<file path="config.mk">
export PLATFORM = ihp-sg13g2
export DESIGN_NAME = u_hazard_ctl
export DESIGN_NICKNAME = d
export VERILOG_FILES = /design/src/rtl/u_hazard_ctl.sv
export SDC_FILE = /design/constraint.sdc
export NUM_CORES = 1
export LEC_CHECK = 0
export BUFFER_PORTS_ARGS = -buffer_cell sg13g2_buf_4
export CAP_MARGIN = 0
export CORE_MARGIN = 20
export CORE_UTILIZATION = 55
export DETAILED_ROUTE_END_ITERATION = 16
export HOLD_SLACK_MARGIN = 0.12
export PLACE_DENSITY = 0.79
export SETUP_SLACK_MARGIN = 0.4
export SKIP_LAST_GASP = 1
export SLEW_MARGIN = 25
export SYNTH_ARGS = -nofsm -noshare
export SYNTH_HDL_FRONTEND = slang
export SYNTH_SLANG_ARGS = --single-unit
export TNS_END_PERCENT = 100
</file>
<file path="constraint.sdc">
create_clock -name clk -period 2.1 [get_ports clk]
set_clock_uncertainty 0.15 [all_clocks]
set_input_delay 0.42 -clock clk [delete_from_list [all_inputs] [get_ports clk]]
set_output_delay 0.42 -clock clk [all_outputs]
set_load 0.02 [all_outputs]
</file>
<file path="src/rtl/u_hazard_ctl.sv">
// u_hazard_ctl -- register scoreboard and issue interlock for an in-order pipe.
//
// Each architectural register x1..x31 has a pending-write entry: a busy bit,
// a load flag and a writeback countdown. The issue gate stalls decode on RAW,
// WAW or too many outstanding loads.
//
// Ports
//   clk, rstn              clock, async active-low reset
//   issue_vld / issue_rdy  decode handshake (issue_rdy is combinational)
//   rs1_a/rs2_a, *_used    source operands and whether they are read
//   rd_a, rd_we, is_ld     destination, write enable, load marker
//   ld_wb_vld, ld_wb_a     LSU regfile write
//   busy_vec               registered per-register pending-write flags (bit0=0)
//   ld_cnt                 outstanding loads
//   stall_cnt              saturating count of stalled cycles
//   ld_err                 sticky: load writeback hit a non-load-pending reg

// One scoreboard entry. A non-load allocation stores WB_LAT-1 because the
// allocating edge itself counts as the first countdown step; busy then drops
// on the edge where the counter goes 1->0, so a dependent may fire exactly
// WB_LAT cycles after its producer.
module u_hazard_reg #(
  parameter int WB_LAT = 4,
  parameter int CW     = 3
) (
  input  logic clk,
  input  logic rstn,
  input  logic alloc,
  input  logic alloc_ld,
  input  logic wb_hit,
  output logic busy,
  output logic ld_pend
);
  logic [CW-1:0] cnt;

  always_ff @(posedge clk or negedge rstn) begin
    if (!rstn) begin
      busy    <= 1'b0;
      ld_pend <= 1'b0;
      cnt     <= '0;
    end else if (alloc) begin
      // With WB_LAT==1 the result is already written by the next cycle.
      busy    <= alloc_ld || (WB_LAT > 1);
      ld_pend <= alloc_ld;
      cnt     <= alloc_ld ? '0 : CW'(WB_LAT - 1);
    end else if (wb_hit && ld_pend) begin
      busy    <= 1'b0;
      ld_pend <= 1'b0;
    end else if (busy && !ld_pend) begin
      cnt <= cnt - 1'b1;
      if (cnt == CW'(1)) busy <= 1'b0;
    end
  end
endmodule

module u_hazard_ctl #(
  parameter int WB_LAT = 4,
  parameter int MAX_LD = 2
) (
  input  logic        clk,
  input  logic        rstn,
  input  logic        issue_vld,
  output logic        issue_rdy,
  input  logic [4:0]  rs1_a,
  input  logic [4:0]  rs2_a,
  input  logic        rs1_used,
  input  logic        rs2_used,
  input  logic [4:0]  rd_a,
  input  logic        rd_we,
  input  logic        is_ld,
  input  logic        ld_wb_vld,
  input  logic [4:0]  ld_wb_a,
  output logic [31:0] busy_vec,
  output logic [2:0]  ld_cnt,
  output logic [15:0] stall_cnt,
  output logic        ld_err
);
  localparam int CW = (WB_LAT < 1) ? 1 : $clog2(WB_LAT + 1);

  logic [31:0] busy_r;
  logic [31:0] ld_pend_vec;
  logic        raw, waw, ld_lim, fire;
  logic        ld_inc, ld_dec, wb_bad;

  assign raw    = issue_vld &
                  ((rs1_used & (rs1_a != 5'd0) & busy_r[rs1_a]) |
                   (rs2_used & (rs2_a != 5'd0) & busy_r[rs2_a]));
  assign waw    = issue_vld & rd_we & (rd_a != 5'd0) & busy_r[rd_a];
  assign ld_lim = issue_vld & is_ld & (ld_cnt == 3'(MAX_LD));

  assign issue_rdy = ~(raw | waw | ld_lim);
  assign fire      = issue_vld & issue_rdy;

  assign busy_r[0]      = 1'b0;
  assign ld_pend_vec[0] = 1'b0;

  genvar gi;
  generate
    for (gi = 1; gi < 32; gi++) begin : g_reg
      u_hazard_reg #(.WB_LAT(WB_LAT), .CW(CW)) u_reg (
        .clk     (clk),
        .rstn    (rstn),
        .alloc   (fire & rd_we & (rd_a == 5'(gi))),
        .alloc_ld(is_ld),
        .wb_hit  (ld_wb_vld & (ld_wb_a == 5'(gi))),
        .busy    (busy_r[gi]),
        .ld_pend (ld_pend_vec[gi])
      );
    end
  endgenerate

  assign busy_vec = busy_r;

  // Address 0 never has a pending load, so it always reads as a bad writeback.
  assign ld_inc = fire & rd_we & (rd_a != 5'd0) & is_ld;
  assign ld_dec = ld_wb_vld & ld_pend_vec[ld_wb_a];
  assign wb_bad = ld_wb_vld & ~ld_pend_vec[ld_wb_a];

  always_ff @(posedge clk or negedge rstn) begin
    if (!rstn) begin
      ld_cnt    <= '0;
      stall_cnt <= '0;
      ld_err    <= 1'b0;
    end else begin
      case ({ld_inc, ld_dec})
        2'b10:   ld_cnt <= ld_cnt + 3'd1;
        2'b01:   ld_cnt <= ld_cnt - 3'd1;
        default: ld_cnt <= ld_cnt;
      endcase
      if (issue_vld && !issue_rdy && stall_cnt != 16'hFFFF)
        stall_cnt <= stall_cnt + 16'd1;
      if (wb_bad) ld_err <= 1'b1;
    end
  end
endmodule
</file>
==> metrics.txt <==
post-synthesis sequential area ratio ~45%; Port Buf Inserts 79; antenna violation net count after detailed routing 0; Slew headroom between 70% and 80%; Initial Utilization about 57%; worst-path fanout max 8; critical path arrival around 1.7 ns; Seq cells post-synth between 150 and 200; WL/cell between 30 and 40 um; Metal3 WL 17900 um; Synth Net Count between 1000 and 1500; Metal4 WL ~3400 um; post-synth cell types 39; DIE HEIGHT 226 um; first-pass GRT wire length approximately 64000 um; Antenna diodes 0; Peak VDD IR 20600 uV; global-route usage over all layers between 10 and 15%; DRT Pass-1 Iters 5; DR DRC count 0; share of cells above drive strength 1 roughly 29%; number of max-cap violations 0; Horiz. Die Dim 226 um; CTS max path bufs 3; Mapped Area between 0.015 and 0.02 mm^2; initial antenna violation count 0; number of global-route vias before repair 9028; Placed Cells between 1000 and 1500; PnR worst setup slack -0.164 ns; TritonCTS Buffers 49; Post-Place Setup Slack -0.339 ns; final wirelength 44300 um; RSZ-0062 raised after global routing yes; Req. time, crit path between 1.5 and 2 ns; final hold vios 0; CTS root buf buf_8; Core Region 0.0337 mm^2; Reg clk slew, reported paths 0.03 ns; failing checks max-fanout violations, negative setup slack; Worst setup EP type primary output; number of cell rows 48; setup TNS -0.164 ns; Final Max Tran Viols 0; status complete, but fails checks; Clk Latency, worst-skew pair between 0.3 and 0.4 ns; most common cell after layout, fill and taps aside buf_1; DR vias/cell ~6.7; worst min path class reg -> reg; largest net degree at the start of global routing 17; Final Util 72.0%; pins over their fanout limit 1; Setup-failing EPs final 1; period utilization 108%; most frequent cells in the layout buf_1 (147), dfrbpq_1 (144), inv_1 (95), buf_4 (89); P_leak between 800 and 900 nW; layout net count approximately 1400; Layout Cells excl Fill between 1000 and 1500; CTS tree done; final instance area 0.0243 mm^2; Top Metal Used Metal5; Slew @ Worst Pin roughly 0.54 ns; Routed Metal2 length approximately 23000 um; total gr overflow 0; # H-tree levels 5; CTS sink count roughly 180; Syn Inst Count around 1100; Area Growth Syn to Fin 27.1%; Avg Cell Area, Syn 17.0 um^2; Placed Area slightly above 0.02 mm^2; PD cells roughly 530 mW/mm^2; DR vias about 9400; Tmin final 2.26 ns; Initial DRC Count about 580; Worst setup SP type input pin; critical path type in -> out; Routability Congestion around 0.51; Die ar. ~0.051 mm^2; Yosys warnings 1; I/O pins 81; max frequency 442 MHz; well-tap cell count 0; DP Wirelength 29800 um
==> cell type report <==
cell class | count | area (um^2)
inverter | 81 | 443
sequential | 175 | 8630
multi-input combinational | 763 | 9250
tie | 1 | 7.26
clock buffer | 49 | 1500
fill | 1355 | 9450
clock inverter | 15 | 81.6
timing repair buffer | 311 | 4340
==> layer usage <==
metal | track usage (%) | vias up
Metal4 | 0.694 | 7
Metal5 | 0 | -
Metal3 | 15.9 | 473
Metal1 | - | 4513
Metal2 | 27.6 | 4367
==> what timing repair did <==
action                                 4_1_cts  5_1_grt
resized for setup                          144       86
cloned                                       0        0
pin swaps                                   21       23
hold buffers                                 2        0
setup buffers                               35       42
endpoints found under the hold margin        2        0
setup endpoints to repair                  172      175
==> power breakdown <==
group | switching [W] | internal, W | total (W)
registers | 0.000531 | 0.00575 | 0.00628
clock network | 0.00113 | 0.00228 | 0.00341
logic | 0.00133 | 0.00175 | 0.00308
total | 0.00300 | 0.00978 | 0.0128
==> flip-flops by register name, indices dropped and copies added, names as in the netlist <==
signal           cells
ld_cnt               3
g.u_reg.cnt         93
ld_err               1
g.u_reg.ld_pend     31
g.u_reg.busy        31
stall_cnt           16
==> metrics by stage <==
| step | hold slack (ns) | power, W |
|---|---|---|
| 2_1_floorplan | 0.148 | 0.00781 |
| 3_3_place_gp | 0.126 | 0.00837 |
| 3_5_place_dp | 0.131 | 0.00847 |
| 4_1_cts | 0.138 | 0.0123 |
| 5_1_grt | 0.153 | 0.0132 |
| 6_report | 0.136 | 0.0128 |
==> final timing paths <==
kind                                                  start                                 end  slack, ns  depth (start not counted)
setup / recovery                                   rs2_a[1]                           issue_rdy      -0.16                         10
hold / removal                           ld_err$_DFFE_PN0P_                  ld_err$_DFFE_PN0P_       0.14                          1
setup reg to reg           g_reg[19].u_reg.busy$_DFFE_PN0P_   g_reg[6].u_reg.cnt[2]$_DFFE_PN0P_       0.02                         14
hold reg to reg                          ld_err$_DFFE_PN0P_                  ld_err$_DFFE_PN0P_       0.14                          1
max in group asynchronous                              rstn   g_reg[1].u_reg.cnt[1]$_DFFE_PN0P_       1.04                          3
min in group asynchronous                              rstn  g_reg[4].u_reg.ld_pend$_DFFE_PN0P_       0.30                          2
==> logic make-up after synthesis <==
group | Yosys count | share of synthesized area (%)
multiplexers | 45 | 6.81
AND/OR/NAND/NOR | 402 | 20.1
XOR/XNOR | 78 | 5.94
buffers and inverters | 186 | 9.98
AO/OA/AOI/OAI | 238 | 12.2
other | 1 | 0.0380
flip-flops | 175 | 44.9
==> cells in the mapped netlist <==
master    count  area [um^2]
mux4_1       24          914
nand3_1      22          200
nand2b_1     29          263
nand4_1       3         32.7
nor4_2        6          131
o21ai_1      66          599
nand2_2       7         76.2
nand2_1      61          443
nand3b_1      3         38.1
mux2_2        2         39.9
or2_1         9         81.6
mux2_1       19          345
xor2_1       10          145
xnor2_1      68          987
buf_1        48          348
inv_1        80          435
or3_1         5         63.5
a21oi_1     129         1170
or4_1         4         58.1
buf_16        7          318
nor2_1       55          399
a221oi_1      7          102
a21o_1       34          432
dfrbpq_1    175         8570
tielo         1         7.26
nor3_1       54          490
nor3_2        4         65.3
a22oi_1       2         21.7
nor2_2        2         21.8
nor4_1        7         76.2
and2_1       39          354
nor2b_1      45          408
buf_4        20          290
and4_1       19          276
and3_1       27          343
buf_2        14          127
and4_2        1         16.3
buf_8        16          377
inv_2         1         7.26
==> worst max-delay path, cell delays in order <==
cell and delay, ns:
buf_4 0.12, mux4_1 0.26, nor2b_1 0.10, or4_1 0.13
nand4_1 0.13, buf_2 0.12, a22oi_1 0.13, o21ai_1 0.13
inv_1 0.07, buf_8 0.09
(Power assumes the default switching activity.)
